`config.mk`:
```
export PLATFORM = asap7
export DESIGN_NAME = piramide_seq
export DESIGN_NICKNAME = d
export VERILOG_FILES = /design/src/rtl/piramide_seq_pkg.sv /design/src/rtl/piramide_cfg_table.sv /design/src/rtl/piramide_seq.sv
export SDC_FILE = /design/constraint.sdc
export NUM_CORES = 1
export LEC_CHECK = 0
export ABC_CLOCK_PERIOD_IN_PS = 620
export BUFFER_PORTS_ARGS = -buffer_cell BUFx4_ASAP7_75t_R
export CORE_ASPECT_RATIO = 0.9
export CORE_MARGIN = 3
export CORE_UTILIZATION = 30
export CORNER = WC
export CTS_BUF_LIST = BUFx2_ASAP7_75t_R
export DETAILED_ROUTE_END_ITERATION = 8
export PLACE_DENSITY = 0.59
export SLEW_MARGIN = 5
export SYNTH_ARGS = -nofsm -noshare
export SYNTH_HDL_FRONTEND = slang
export SYNTH_SLANG_ARGS = --single-unit
export TNS_END_PERCENT = 10
```
`constraint.sdc`:
```
# times in ps, capacitances in fF
create_clock -name clk -period 620 [get_ports clk]
set_input_delay 31 -clock clk [delete_from_list [all_inputs] [get_ports clk]]
set_output_delay 31 -clock clk [all_outputs]
set_load 1 [all_outputs]
```
`src/rtl/piramide_seq_pkg.sv`:
```
// -----------------------------------------------------------------------------
// piramide_seq_pkg
//   Shared types and constants for the piramide sequencer.
//   - PYR_W            : width of the piramide max/outputM_ datapath
//   - DEFAULT_TIMEOUT  : default per-segment cycle budget (rise plus fall)
//   - seq_state_t      : sequencer FSM states
// -----------------------------------------------------------------------------
package piramide_seq_pkg;

    localparam int unsigned PYR_W           = 4;
    localparam int unsigned DEFAULT_TIMEOUT = 64;

    typedef enum logic [2:0] {
        IDLE     = 3'd0,
        LOAD     = 3'd1,
        RUN_UP   = 3'd2,
        RUN_DOWN = 3'd3,
        NEXT     = 3'd4,
        DONE     = 3'd5
    } seq_state_t;

endpackage : piramide_seq_pkg

```
`src/rtl/piramide_cfg_table.sv`:
```
// -----------------------------------------------------------------------------
// piramide_cfg_table
//   DEPTH x PYR_W peak-value register file.
//   Ports:
//     clk      in  : clock, rising edge
//     rst      in  : asynchronous active-low reset, clears every entry to zero
//     we       in  : write strobe
//     waddr    in  : write address
//     wdata    in  : write data (visible on the read port the next cycle)
//     raddr    in  : read address
//     rdata    out : combinational read data for raddr
// -----------------------------------------------------------------------------
module piramide_cfg_table
    import piramide_seq_pkg::*;
#(
    parameter int unsigned DEPTH = 8
) (
    input  logic                     clk,
    input  logic                     rst,
    input  logic                     we,
    input  logic [$clog2(DEPTH)-1:0] waddr,
    input  logic [PYR_W-1:0]         wdata,
    input  logic [$clog2(DEPTH)-1:0] raddr,
    output logic [PYR_W-1:0]         rdata
);

    logic [PYR_W-1:0] mem_q [DEPTH];
    logic [PYR_W-1:0] mem_d [DEPTH];

    // NOTE: every variable assigned in always_comb gets a default first,
    // otherwise the untaken branches infer latches.
    always_comb begin
        mem_d = mem_q;
        if (we) begin
            mem_d[waddr] = wdata;
        end
    end

    // NOTE: this table is tiny and a zero entry means "skip", so it is reset
    // like ordinary flops; large RAM macros would normally be left unreset.
    // NOTE: sequential state uses non-blocking assignments only, so all flops
    // update together from values sampled before the edge.
    always_ff @(posedge clk or negedge rst) begin
        if (!rst) begin
            for (int i = 0; i < int'(DEPTH); i++) begin
                mem_q[i] <= '0;
            end
        end else begin
            mem_q <= mem_d;
        end
    end

    assign rdata = mem_q[raddr];

endmodule : piramide_cfg_table

```
`src/rtl/piramide_seq.sv`:
```
// -----------------------------------------------------------------------------
// piramide_seq
//   Sequencer for one piramide up/down counter. Walks entries 0..len-1 of a
//   peak table; for each entry it resets the piramide, loads the peak onto
//   pyr_max and waits for one full rise and fall of pyr_out.
//   Ports:
//     clk          in  : clock, rising edge
//     rst          in  : asynchronous active-low reset
//     cfg_we/addr/data  in  : peak table write port (accepted in every state)
//     len          in  : entries to run, sampled with start, clamped to DEPTH
//     start        in  : begin a sequence (ignored while busy)
//     abort        in  : return to IDLE immediately (ignored in IDLE)
//     pyr_rst      out : active-high reset to the piramide
//     pyr_max      out : peak value to the piramide
//     pyr_out      in  : piramide outputM_
//     busy         out : sequence in progress
//     done         out : one-cycle pulse at the end of a sequence
//     seg_idx      out : index of the entry currently running
//     timeout_err  out : sticky segment-timeout flag
//   All outputs are registered.
// -----------------------------------------------------------------------------
module piramide_seq
    import piramide_seq_pkg::*;
#(
    parameter int unsigned DEPTH   = 8,
    parameter int unsigned TIMEOUT = DEFAULT_TIMEOUT
) (
    input  logic                     clk,
    input  logic                     rst,
    input  logic                     cfg_we,
    input  logic [$clog2(DEPTH)-1:0] cfg_addr,
    input  logic [PYR_W-1:0]         cfg_data,
    input  logic [$clog2(DEPTH):0]   len,
    input  logic                     start,
    input  logic                     abort,
    output logic                     pyr_rst,
    output logic [PYR_W-1:0]         pyr_max,
    input  logic [PYR_W-1:0]         pyr_out,
    output logic                     busy,
    output logic                     done,
    output logic [$clog2(DEPTH)-1:0] seg_idx,
    output logic                     timeout_err
);

    localparam int unsigned IDX_W = $clog2(DEPTH);
    localparam int unsigned LEN_W = IDX_W + 1;
    localparam int unsigned TMR_W = $clog2(TIMEOUT);

    localparam logic [LEN_W-1:0] LEN_MAX  = LEN_W'(DEPTH);
    localparam logic [TMR_W-1:0] TMR_LAST = TMR_W'(TIMEOUT - 1);

    seq_state_t         state_q, state_d;
    logic [IDX_W-1:0]   idx_q, idx_d;
    logic [LEN_W-1:0]   len_q, len_d;
    logic [TMR_W-1:0]   timer_q, timer_d;
    logic               pyr_rst_q, pyr_rst_d;
    logic [PYR_W-1:0]   pyr_max_q, pyr_max_d;
    logic               busy_q, busy_d;
    logic               done_q, done_d;
    logic               timeout_err_q, timeout_err_d;

    logic [PYR_W-1:0]   tbl_rdata;
    logic [LEN_W-1:0]   len_clamped;
    logic               last_seg;
    logic               start_empty;

    piramide_cfg_table #(
        .DEPTH (DEPTH)
    ) u_table (
        .clk   (clk),
        .rst   (rst),
        .we    (cfg_we),
        .waddr (cfg_addr),
        .wdata (cfg_data),
        .raddr (idx_q),
        .rdata (tbl_rdata)
    );

    assign len_clamped = (len > LEN_MAX) ? LEN_MAX : len;

    // The entry being finished is the last one when idx+1 reaches the latched
    // length; compared one bit wider so len == DEPTH is reachable.
    assign last_seg = (({1'b0, idx_q} + LEN_W'(1)) == len_q);

    // Next-state and next-output logic.
    always_comb begin
        state_d       = state_q;
        idx_d         = idx_q;
        len_d         = len_q;
        timer_d       = timer_q;
        pyr_max_d     = pyr_max_q;
        timeout_err_d = timeout_err_q;
        start_empty   = 1'b0;

        case (state_q)
            IDLE: begin
                if (start) begin
                    if (len_clamped != '0) begin
                        len_d         = len_clamped;
                        idx_d         = '0;
                        timeout_err_d = 1'b0;
                        state_d       = LOAD;
                    end else begin
                        start_empty = 1'b1;
                    end
                end
            end

            LOAD: begin
                // pyr_max is captured here and held for the whole segment, so
                // a table write to the running entry cannot disturb it.
                pyr_max_d = tbl_rdata;
                timer_d   = '0;
                state_d   = (tbl_rdata == '0) ? NEXT : RUN_UP;
            end

            RUN_UP: begin
                timer_d = timer_q + TMR_W'(1);
                if (pyr_out == pyr_max_q) begin
                    state_d = RUN_DOWN;
                end else if (timer_q == TMR_LAST) begin
                    timeout_err_d = 1'b1;
                    state_d       = DONE;
                end
            end

            RUN_DOWN: begin
                // The timer keeps running from RUN_UP: the budget covers the
                // whole segment, not each half.
                timer_d = timer_q + TMR_W'(1);
                if (pyr_out == '0) begin
                    state_d = NEXT;
                end else if (timer_q == TMR_LAST) begin
                    timeout_err_d = 1'b1;
                    state_d       = DONE;
                end
            end

            NEXT: begin
                idx_d   = idx_q + IDX_W'(1);
                state_d = last_seg ? DONE : LOAD;
            end

            DONE: begin
                state_d = IDLE;
            end

            default: begin
                state_d = IDLE;
            end
        endcase

        // abort outranks every transition above but leaves the error flag and
        // the loaded peak untouched.
        if (abort && (state_q != IDLE)) begin
            state_d       = IDLE;
            pyr_max_d     = pyr_max_q;
            timeout_err_d = timeout_err_q;
        end

        // Outputs are registered, so they are derived from the next state.
        pyr_rst_d = !((state_d == RUN_UP) || (state_d == RUN_DOWN));
        busy_d    = (state_d != IDLE);
        done_d    = (state_d == DONE) || start_empty;
    end

    always_ff @(posedge clk or negedge rst) begin
        if (!rst) begin
            state_q       <= IDLE;
            idx_q         <= '0;
            len_q         <= '0;
            timer_q       <= '0;
            pyr_rst_q     <= 1'b1;
            pyr_max_q     <= '0;
            busy_q        <= 1'b0;
            done_q        <= 1'b0;
            timeout_err_q <= 1'b0;
        end else begin
            state_q       <= state_d;
            idx_q         <= idx_d;
            len_q         <= len_d;
            timer_q       <= timer_d;
            pyr_rst_q     <= pyr_rst_d;
            pyr_max_q     <= pyr_max_d;
            busy_q        <= busy_d;
            done_q        <= done_d;
            timeout_err_q <= timeout_err_d;
        end
    end

    assign pyr_rst     = pyr_rst_q;
    assign pyr_max     = pyr_max_q;
    assign busy        = busy_q;
    assign done        = done_q;
    assign seg_idx     = idx_q;
    assign timeout_err = timeout_err_q;

endmodule : piramide_seq

```
[After elaboration in Yosys (flattened, before gate mapping)]
Index checks and enable logic that the tools add are counted.
Operators by class
  $add $sub $neg: 3
  magnitude comparators: 4
  equality and inequality tests: 14
  multiplexer cells: 29
  bitwise gates (word level): 3
  reduce and logical (&&, ||, !) cells: 19
Operators by type and width (number)
  32-bit bitwise mux: 1
  3-bit 2-to-1 mux: 10
  4-bit 2-to-1 mux: 4
  3-bit case mux with 5 select lines: 1
  4-bit binary-select mux with 3-bit select: 1
  4-bit demux with 3-bit select: 1
  3-bit by 2-bit == test with 1-bit output (second input constant): 4
  6-bit case mux with 2 select lines: 1
  3-bit nonzero test: 3
  4-bit == test: 2
  4-bit greater-or-equal comparator (second input constant): 2
  4-bit zero test: 2
  1-bit 2-to-1 mux: 8
  2-bit inequality test (second input constant): 4
  3-bit NOT with 4-bit output: 2
  6-bit by 1-bit adder with 6-bit output (second input constant): 1
  3-bit == test (second input constant): 2
  6-bit == test (second input constant): 1
  3-bit case mux with 2 select lines: 1
  3-bit AND reduction: 2
  6-bit AND reduction: 1
  3-bit by 1-bit adder with 4-bit output (second input constant): 1
  4-bit > comparator (second input constant): 1
  4-bit by 1-bit less-than comparator with 1-bit output (second input constant): 1
  other kinds (12): 15
Storage, ports and cells
  register bits after elaboration: 56
  input bits: 20

[Logic depth before layout (Yosys ltp)]
Gate-level depths: netlist of run 1.
  word-level depth: 11
  gate-level depth with buffers: 8

[By module]
A second synthesis of run 1 with hierarchy kept.
Unflattened totals
  cells, all modules: 332
  area total of the unflattened synthesis: 46.394 um2
By module, submodules not included
  piramide_cfg_table: times used 1, cells an instance 176, area an instance 24.873 um2, sequential area each 12.131 um2
  piramide_seq: times used 1, cells an instance 156, area an instance 21.520 um2, sequential area each 9.098 um2

[Least setup slack after synthesis of run 1]
No wires, ideal clock.
  kind: reg-to-reg
  start: register timer_q[0]
  end: register done_q (netlist: done)
  library setup time: 33.8 ps
  data arrival time: 415.2 ps
  required time: 586.2 ps
  path slack: 171.0 ps
  stages on the path, launching flop included: 8
  path buffers: 0
  clock period less this slack: 449.0 ps
  cell sequence: DFFASRHQNx1 -> OR4x1 -> OR3x1 -> AO21x1 -> NAND2x1 -> AO32x1 -> AO31x2 -> AO21x2
On the way
  word-level cells in the longest chain between the ends: 7
RTL lines
  from (decl): line piramide_seq.sv:55  | logic [TMR_W-1:0] timer_q, timer_d;
  from (signal assigned): line piramide_seq.sv:182  | timer_q <= timer_d;
  6-bit == test *: line piramide_seq.sv:121, piramide_seq.sv:133
  3-bit 2-to-1 mux *: line piramide_seq.sv:121, piramide_seq.sv:133
  3-bit 2-to-1 mux (on tied branches): line piramide_seq.sv:131, piramide_seq.sv:119
  3-bit case mux with 5 select lines *: line piramide_seq.sv:95  | case (state_q)
  3-bit 2-to-1 mux *: line piramide_seq.sv:155  | if (abort && (state_q != IDLE)) begin
  3-bit == test *: line piramide_seq.sv:164  | done_d = (state_d == DONE) || start_empty;
  1-bit logical OR *: line piramide_seq.sv:164
  net done_d: line piramide_seq.sv:59  | logic done_q, done_d;
  to (signal assigned): line piramide_seq.sv:186  | done_q <= done_d;
  to (decl): line piramide_seq.sv:59
The timed path passes the listed nets; every way through them passes the cells marked *.
A chain may end at the register's enable or synchronous reset.

[Worst setup path in the final report of run 1]
  start: register idx_q[0] (netlist: seg_idx[0])
  end: register done_q (netlist: done)
On the way
  word-level cells in the longest chain between the ends: 10
RTL lines
  from (decl): line piramide_seq.sv:53  | logic [IDX_W-1:0] idx_q, idx_d;
  from (signal assigned): line piramide_seq.sv:180  | idx_q <= idx_d;
  3-bit NOT with 4-bit output (not written as such): line piramide_cfg_table.sv:53  | assign rdata = mem_q[raddr];
  4-bit binary-select mux with 3-bit select: line piramide_cfg_table.sv:53
  4-bit 2-to-1 mux (not written as such) (2 in series): line piramide_cfg_table.sv:53
  4-bit zero test: line piramide_seq.sv:114  | state_d = (tbl_rdata == '0) ? NEXT : RUN_UP;
  3-bit 2-to-1 mux: line piramide_seq.sv:114
  3-bit case mux with 5 select lines *: line piramide_seq.sv:95
  3-bit 2-to-1 mux *: line piramide_seq.sv:155
  3-bit == test *: line piramide_seq.sv:164
  1-bit logical OR *: line piramide_seq.sv:164
  net done_d: line piramide_seq.sv:59
The timed path passes the listed nets; every way through them passes the cells marked *. The select of a mux whose other input is x is not followed.

==> results.yml, run 1 <==
timing:
  period_minus_slack_ps: 518.5
  tightest_slew_ps: 163.8
  rsz0062_at_grt: "no"
  maxSlewViolCount: 0
  finalClockSkew_ps: 11.99
  fin_tns_setup_ps: 0
  slew_headroom_pct: 48.82
  hold_viol_final: 0
  max_freq_mhz: 1929
  final_min_period_over_clock_period_pct: 83.63
  finalSetupViolations: 0
power_and_ir_drop:
  netSwitchingPower_mw: 0.1009
  p_leak_nw: 522.1
  power.density_nw_per_um2: 5115
  p_clk_share_pct: 12.8
  irDropWorstVdd_uv: 1218
  combPwrFrac_pct: 44.4
  switching_share_pct: 35.85
  intPower_mw: 0.1801
  pwr-share-seq_pct: 42.9
  power_mw: 0.2816
final_layout:
  drive_gt1_share_pct: 29.18
  final_nets: 444
  syn_to_final_growth_pct: 19.08
  multiInputGateArea_sq_um: 21.86
  fill_cells: 714
  regArea_sq_um: 21.23
  n_antenna_cell: 0
global_route:
  grt-ovfl-total: 0
  grt_max_degree: 51
  grt_pass1_vias: 2859
  grt_pass1_wl_microns: 1523
  track_usage_pct: 3.455
worst_setup_path:
  worstPathRequired_ps: 686
  critPathMaxFanout: 14
  r2r_slack_ps: 102
  worst-path-buf-inv: 1
  slowest_delay_ps: 157
  cpMaxStageDelayCell: "DFFASRHQNx1"
  cp_top_family: "flip-flops"
  arrival_ps: 585
  start_kind: "register"
  crit_type: "reg -> reg"
  endpoint_kind: "register"
  path_cells: "BUFx2 > NOR2x1 > AO21x1 > AND4x1 > AO32x1 > AO31x2 > AO21x2"
detailed_routing:
  wl_per_cell_microns: 1.917
  dr_wl_m4_microns: 83
  first_pass_iters: 4
  ant_nets: 0
  via_count: 3156
  viasPerCell: 6.200
  remaining_drc_errors: 0
  wl_microns: 976
  initialDrtViolationCount: 84
  wl_m2_microns: 438
  wl_m3_microns: 434
cts:
  postCtsSetupRepairBufs: 0
  clock_path_buffers: 2
  clk_pin_slew_ps: 82
  postCtsHoldBufs: 18
  numCtsBuffers: 5
  clk_latency_ps: 94
  clock_sinks: 56
  h-tree-depth: 2
  clock_tree.root_cell: "BUFx2"
  tritoncts: "done"
synthesis:
  synthArstFlopShare_pct: 100.0
  synth_ff_type: "DFFASRHQNx1"
  netlist_instances: 324
  synth_seq_area_share_pct: 45.92
  yosysMostFrequentCell: "DFFASRHQNx1"
  synth_top_area_cell: "DFFASRHQNx1"
  synthTopCellsByArea: "DFFASRHQNx1 (46%), AO21x1 (8.1%), NAND2x1 (6.6%)"
  synth_top_area_share_pct: 45.92
  synth_cell_types: 34
  syn-cell-area_sq_um: 46.23
  synth_top_cells_by_count: "DFFASRHQNx1 (56), AO21x1 (43), NAND2x1 (35), INVx1 (29)"
  synth-seq-cells: 56
  yosysWarnings: 1
  syn-mean-instance-area_sq_um: 0.1427
status:
  status: "finished clean"
floorplanning:
  core_sq_um: 147.6
  num_rows: 42
  die_area_sq_um: 339.3
  dieHeight_microns: 17.78
  ioPinCount: 31
  start_util_pct: 31.33
  die_x_microns: 19.09
placed_design:
  gp_routability_congestion: 0.5508
  dp.final_hpwl_microns: 715.1
  portBuffers: 30
run:
  drv_cap: 0
worst_hold_path:
  hold_path_class: "in -> reg"
==> worst paths after layout <==
check | from | to | cells after the start
max | seg_idx[0] | done | 7
min | len[1] | len_q[1] | 5
max reg2reg | seg_idx[0] | done | 7
min reg2reg | timeout_err | timeout_err | 1
max in group asynchronous | rst | u_table.mem_q[27] | 5
min in group asynchronous | rst | u_table.mem_q[17] | 5
==> cells in the final DEF, fill, tap and decap left out, types with 2 or more instances in the layout <==
master and count:
OAI21x1 8, AND4x1 11, BUFx4 30, TIEHIx1 56, AOI211x1 4, NAND2x1 35
OR3x1 18, DFFASRHQNx1 56, OR4x1 4, AOI21x1 2, OAI22x1 5, XNOR2x2 3
AO21x1 43, INVx1 29, AND3x1 6, INVx2 2, NOR2x1 22, XOR2x2 6
OR2x2 3, BUFx2 30, AND2x2 17, OA21x2 22, AO21x2 2
==> cell type report <==
class	instances	area share (%)
Clock buffer	5	0.6621
Clock inverter	3	0.4237
Inverter	31	2.569
Multi-Input combinational cell	218	39.70
Sequential cell	56	38.56
Tap cell	84	4.449
Tie cell	56	4.449
Timing Repair Buffer	56	9.190
==> stage by stage <==
stage	hold WS, ps	worst slack [ps]	cells	area (sq um)	utilization [%]
after floorplan	-11.84	171.0	379	48.64	-
after global placement	82.79	126.0	477	52.60	35.65
after detailed placement	83.35	120.2	477	52.60	35.65
after CTS	0.6526	98.30	503	54.62	37.01
after global routing	1.384	80.94	509	55.05	37.30
final	5.373	101.5	509	55.05	37.30
==> routing by layer <==
metal	vias to the layer above	GRT usage, %	share of wire, %
M1	1228	-	-
M2	1786	8.686	45
M3	127	6.138	44
M4	15	1.375	8.5
M5	0	0.6510	2.0
M6	0	0	0
M7	-	0	0
==> power by group through the flow <==
| stage | Combinational [mW] | Sequential, mW | Clock (mW) |
|---|---|---|---|
| 4_1_cts | 0.125 | 0.121 | 0.0370 |
| 3_3_place_gp | 0.122 | 0.123 | 0 |
| 5_1_grt | 0.132 | 0.123 | 0.0393 |
| 3_5_place_dp | 0.123 | 0.123 | 0 |
| 6_report | 0.125 | 0.121 | 0.0360 |
| 2_1_floorplan | 0.106 | 0.118 | 0 |
==> state kept, by name (all words and copies together) (netlist names) <==
signal,cells
timer_q,6
pyr_rst,1
u_table.mem_q,32
state_q,3
seg_idx,3
done,1
len_q,4
timeout_err,1
busy,1
pyr_max,4
==> tightest hold or removal path: stages <==
cell and delay, ps:
BUFx2 23, BUFx4 38, INVx1 12, OR3x1 23, OAI21x1 12
==> cell families (layout without fill, tap and decap cells) <==
kind of cell / Yosys count / in the layout / synth area share, %
xor+xnor: 9 / 9 / 3.122
simple gates: 121 / 121 / 24.35
buf+inv: 49 / 95 / 6.717
compound gates: 88 / 88 / 19.80
flops: 56 / 56 / 45.92
other cells: 1 / 56 / 0.09461
Power figures use the tool's default switching activity.
==> run 2, diff against run 1 <==
--- a/config.mk
+++ b/config.mk
@@ -5,7 +5,7 @@
 export SDC_FILE = /design/constraint.sdc
 export NUM_CORES = 1
 export LEC_CHECK = 0
-export ABC_CLOCK_PERIOD_IN_PS = 620
+export ABC_CLOCK_PERIOD_IN_PS = 470
 export BUFFER_PORTS_ARGS = -buffer_cell BUFx4_ASAP7_75t_R
 export CORE_ASPECT_RATIO = 0.9
 export CORE_MARGIN = 3
@@ -13,7 +13,7 @@
 export CORNER = WC
 export CTS_BUF_LIST = BUFx2_ASAP7_75t_R
 export DETAILED_ROUTE_END_ITERATION = 8
-export PLACE_DENSITY = 0.59
+export PLACE_DENSITY = 0.61
 export SLEW_MARGIN = 5
 export SYNTH_ARGS = -nofsm -noshare
 export SYNTH_HDL_FRONTEND = slang
==> constraint.sdc (replaced) <==
# times in ps, capacitances in fF
create_clock -name clk -period 470 [get_ports clk]
set_input_delay 23.5 -clock clk [delete_from_list [all_inputs] [get_ports clk]]
set_output_delay 23.5 -clock clk [all_outputs]
set_load 1 [all_outputs]
==> run 2 against run 1 <==
- clock power up 31%
- non-clock buffer count rose by 16
- first-iteration DRC count increased by 11%
- largest cell class unchanged
==> results.yml, run 2 (synthesis results as in run 1) <==
status:
  status: "finished clean"
worst_setup_path:
  r2r_start: "seg_idx[2]"
  arrival_ps: 521
  endpoint_kind: "register"
  path_cells: "NAND2x1 > OAI22x1 > OR3x1 > OR4x1 > AO21x1 > NAND2x1"
  start_kind: "register"
  rr_worst_depth: 6
  cp_num_cells: 6
  cp_top_family: "simple AND/OR/NAND/NOR gates"
  worst-path-buf-inv: 0
  cpMaxStageDelayCell: "DFFASRHQNx1"
  crit_type: "reg -> reg"
  worstPathRequired_ps: 529
  critPathMaxFanout: 8
  crit_top_cell: "NAND2x1"
  startpoint: "seg_idx[2]"
  slowest_delay_ps: 148
power_and_ir_drop:
  power.density_nw_per_um2: 6666
  irDropWorstVdd_uv: 1786
  p_leak_nw: 548.7
global_route:
  grt_pass1_wl_microns: 1532
  grt-ovfl-total: 0
  track_usage_pct: 3.431
  grt_max_degree: 56
  grt_pass1_vias: 2970
final_layout:
  drive_gt1_share_pct: 31.97
  max_flop_register: "u_table.mem_q"
  reg_top3: "u_table.mem_q (32), timer_q (6)"
  n_antenna_cell: 0
  fin_cells: 525
  layout_common_cells: "DFFASRHQNx1 (56), TIEHIx1 (56), BUFx2 (45)"
  largest_register_ffs: 32
  final_nets: 460
  fill_cells: 696
  regArea_sq_um: 21.23
  syn_to_final_growth_pct: 21.95
  multiInputGateArea_sq_um: 21.91
floorplanning:
  die_area_sq_um: 339.3
  core_sq_um: 147.6
  ioPinCount: 31
  num_rows: 42
  dieHeight_microns: 17.78
  die_x_microns: 19.09
  start_util_pct: 31.33
timing:
  period_minus_slack_ps: 462.0
  finalSetupViolations: 0
  rsz0062_at_grt: "yes"
  tightest_slew_ps: 157.9
  hold_viol_final: 0
  hold_ws_ps: 8.045
  final_min_period_over_clock_period_pct: 98.30
  finalClockSkew_ps: 11.42
  maxSlewViolCount: 0
  max_freq_mhz: 2164
  slew_headroom_pct: 50.66
detailed_routing:
  first_pass_iters: 3
  wl_per_cell_microns: 1.838
  via_count: 3269
  viasPerCell: 6.227
  remaining_drc_errors: 0
  wl_microns: 965
  initialDrtViolationCount: 93
  ant_nets: 0
run:
  drv_cap: 0
cts:
  tritoncts: "done"
  clock_path_buffers: 2
  clk_latency_ps: 92
  clock_tree.root_cell: "BUFx2"
  clk_pin_slew_ps: 81
  clock_sinks: 56
  numCtsBuffers: 5
  h-tree-depth: 2
placed_design:
  dp.cells: 486
  dp.final_hpwl_microns: 715.7
  gp_routability_congestion: 0.5351
  portBuffers: 30
worst_hold_path:
  hold_path_class: "in -> reg"
  worstHoldPathCells: 4
  min_from: "abort"
-- run 2: cell types whose count changed in the layout (fill, tap and decap cells not counted), sizes merged --
cell | previous run | this run
BUF | 61 | 77
-- run 2: final cells by class --
class                           count  share of cell area (%)
Multi-Input combinational cell    218                   38.87
Sequential cell                    56                   37.65
Timing Repair Buffer               72                   11.17
Tap cell                           84                   4.344
Tie cell                           56                   4.344
Inverter                           31                   2.560
Clock buffer                        5                  0.6465
Clock inverter                      3                  0.4138
-- run 2: stage by stage --
stage	power [mW]	worst slack [ps]	cell area [sq um]	util, %	setup TNS, ps
global placement	0.3263	19.60	53.33	36.14	0
floorplan	0.2960	20.97	48.64	-	0
finish	0.3759	7.975	56.38	38.20	0
global route	0.3926	-7.547	56.38	38.20	-7.547
detailed placement	0.3271	19.40	53.33	36.14	0
CTS	0.3768	3.923	56.02	37.96	0
-- run 2: worst paths after layout --
kind,to,slack (ps)
setup / recovery,pyr_rst,8
hold / removal,pyr_rst,8
setup reg to reg,pyr_rst,8
hold reg to reg,timeout_err,78
max in group asynchronous,len_q[2],351
min in group asynchronous,pyr_rst,22
-- run 2: worst reg2reg max path: cells and delay by family (launching register included) --
family,cells,stage delay [ps]
DFF,1,148
and+or+nand+nor,4,212
AOI/OAI and AO/OA,2,71
-- run 2: where the power goes --
group	internal (mW)	total, mW	leakage (nW)	switching [mW]
clock network	0.0113	0.0470	8.25	0.0357
registers	0.134	0.157	133	0.0231
logic	0.0963	0.172	408	0.0749
total	0.242	0.376	549	0.134
-- run 2: what timing repair did --
item / CTS / global route
setup buffers: 0 / 4
cloned: 0 / 0
hold endpoints to repair: 98 / 0
endpoints found under the setup margin: 1 / 3
pin swaps: 0 / 0
hold buffers: 27 / 0
-- run 2: per-layer routing --
| layer | track usage [%] | vias up | wire, microns | part of all wire [%] |
|---|---|---|---|---|
| M6 | 0 | 0 | 0 | 0 |
| M7 | 0 | - | 0 | 0 |
| M1 | - | 1260 | - | - |
| M4 | 1.341 | 15 | 88 | 9.1 |
| M5 | 0.6859 | 0 | 19 | 2.0 |
| M2 | 8.672 | 1836 | 431 | 45 |
| M3 | 6.043 | 158 | 425 | 44 |
==> run 3, diff against run 2 <==
--- a/config.mk
+++ b/config.mk
@@ -14,6 +14,7 @@
 export CTS_BUF_LIST = BUFx2_ASAP7_75t_R
 export DETAILED_ROUTE_END_ITERATION = 8
 export PLACE_DENSITY = 0.61
+export REMOVE_ABC_BUFFERS = 1
 export SLEW_MARGIN = 5
 export SYNTH_ARGS = -nofsm -noshare
 export SYNTH_HDL_FRONTEND = slang
==> run 3 against run 2 <==
- clock skew is 1.7 ps lower
- sequential share of layout area is 0.18 points higher
- setup slack better by 3.3 ps
- register-to-register slack better by 3 ps
- combinational power hardly changed
- sequential power hardly changed
- via count is 0.12% lower
- global-route usage hardly changed
- die area stayed put
- first-iteration DRC count is 6.5% higher
- final cell count is 0.38% lower
- flip-flop and latch count stayed put
==> results.yml, run 3 (synthesis results as in run 1) <==
timing:
  hold_ws_ps: 9.114
  period_minus_slack_ps: 458.8
  maxSlewViolCount: 0
  worst_slack_ps: 11.25
  finalClockSkew_ps: 9.762
  finalSetupViolations: 0
  tightest_slew_ps: 131.3
  slew_headroom_pct: 58.97
  rsz0062_at_grt: "yes"
  max_freq_mhz: 2180
  fin_tns_setup_ps: 0
  final_min_period_over_clock_period_pct: 97.61
  hold_viol_final: 0
cts:
  clk_latency_ps: 90
  h-tree-depth: 2
  numCtsBuffers: 5
  clock_path_buffers: 2
  clock_tree.root_cell: "BUFx2"
  clk_pin_slew_ps: 72
  tritoncts: "done"
  clock_sinks: 56
final_layout:
  stdcell_area_sq_um: 56.12
  layout_common_cells: "DFFASRHQNx1 (56), TIEHIx1 (56), BUFx2 (45)"
  max_flop_register: "u_table.mem_q"
  reg_top3: "u_table.mem_q (32), timer_q (6)"
  drive_gt1_share_pct: 31.44
  n_antenna_cell: 0
  syn_to_final_growth_pct: 21.38
  largest_register_ffs: 32
  fin_util_pct: 38.03
  final_nets: 458
  fin_cells: 523
floorplanning:
  die_area_sq_um: 339.3
  die_x_microns: 19.09
  dieHeight_microns: 17.78
  num_rows: 42
  core_sq_um: 147.6
  ioPinCount: 31
  start_util_pct: 31.33
worst_setup_path:
  cp_top_family: "simple AND/OR/NAND/NOR gates"
  critPathMaxFanout: 18
  arrival_ps: 524
  r2r_slack_ps: 11
  cpMaxStageDelayCell: "DFFASRHQNx1"
  rr_worst_depth: 8
  endpoint_kind: "register"
  path_cells: "BUFx2 > INVx4 > AO21x1 > OAI22x1 > OR3x1 > OR4x1 > AO21x1 > NAND2x1"
  crit_top_cell: "AO21x1"
  timing.rr.end: "pyr_rst"
  crit_type: "reg -> reg"
  slowest_delay_ps: 114
  start_kind: "register"
  worstPathRequired_ps: 536
  r2r_start: "seg_idx[0]"
  worst-path-buf-inv: 2
run:
  drv_cap: 0
placed_design:
  dp.final_hpwl_microns: 717.5
  dp.cells: 487
  postPlaceCellArea_sq_um: 53.41
  place_ws_ps: 21.06
  gp_routability_congestion: 0.5439
  portBuffers: 30
worst_hold_path:
  min_to: "pyr_rst"
  worstHoldPathCells: 4
  min_from: "abort"
  hold_path_class: "in -> reg"
detailed_routing:
  via_count: 3265
  wl_per_cell_microns: 1.864
  initialDrtViolationCount: 99
  viasPerCell: 6.243
  ant_nets: 0
  first_pass_iters: 3
  wl_microns: 975
  remaining_drc_errors: 0
power_and_ir_drop:
  p_leak_nw: 543.3
  power_mw: 0.3727
  irDropWorstVdd_uv: 1914
  power.density_nw_per_um2: 6640
global_route:
  grt_pass1_wl_microns: 1536
  grt_pass1_vias: 2952
  track_usage_pct: 3.442
  grt_max_degree: 56
  grt-ovfl-total: 0
status:
  status: "finished clean"
[run 3: how the worst max path moves through the flow]
stage	slack [ps]	startpoint	endpoint	cells past startpoint
after floorplan	-68	seg_idx[0]	pyr_rst	7
after global placement	25	seg_idx[0]	pyr_rst	8
after detailed placement	21	seg_idx[0]	pyr_rst	8
after CTS	9	timer_q[3]	done	7
after global routing	-5	seg_idx[2]	pyr_rst	7
final	11	seg_idx[0]	pyr_rst	8
[run 3: where the power goes]
part	switching, mW	internal, mW
combinational	0.0753	0.0950
clock	0.0331	0.0123
sequential	0.0225	0.134
total	0.131	0.241
[run 3: what timing repair did]
| item | CTS | global route |
|---|---|---|
| endpoints found under the setup margin | 0 | 3 |
| hold endpoints to repair | 97 | 7 |
| hold buffers | 24 | 3 |
| setup buffers | 0 | 1 |
[run 3: worst register-to-register path: stages (launching register included)]
cell and delay [ps]:
DFFASRHQNx1 114, BUFx2 45, INVx4 30, AO21x1 49, OAI22x1 19, OR3x1 60, OR4x1 62, AO21x1 39
NAND2x1 19
[run 3: layout make-up]
type / count / area (sq um)
Multi-Input combinational cell: 218 / 21.86
Tie cell: 56 / 2.449
Timing Repair Buffer: 70 / 6.153
Tap cell: 84 / 2.449
Clock inverter: 1 / 0.05832
Fill cell: 701 / 91.46
Sequential cell: 56 / 21.23
Clock buffer: 7 / 0.5103
Inverter: 31 / 1.414
[run 3: metal layers]
layer  vias up  share of wire, %  track usage, %  wire [microns]
M1        1256                 -               -               -
M2        1847                43           8.304             418
M3         148                46           6.328             444
M4          14               9.5           1.467              93
M5           0               1.9          0.6626              19
M6           0                 0               0               0
M7           -                 0               0               0
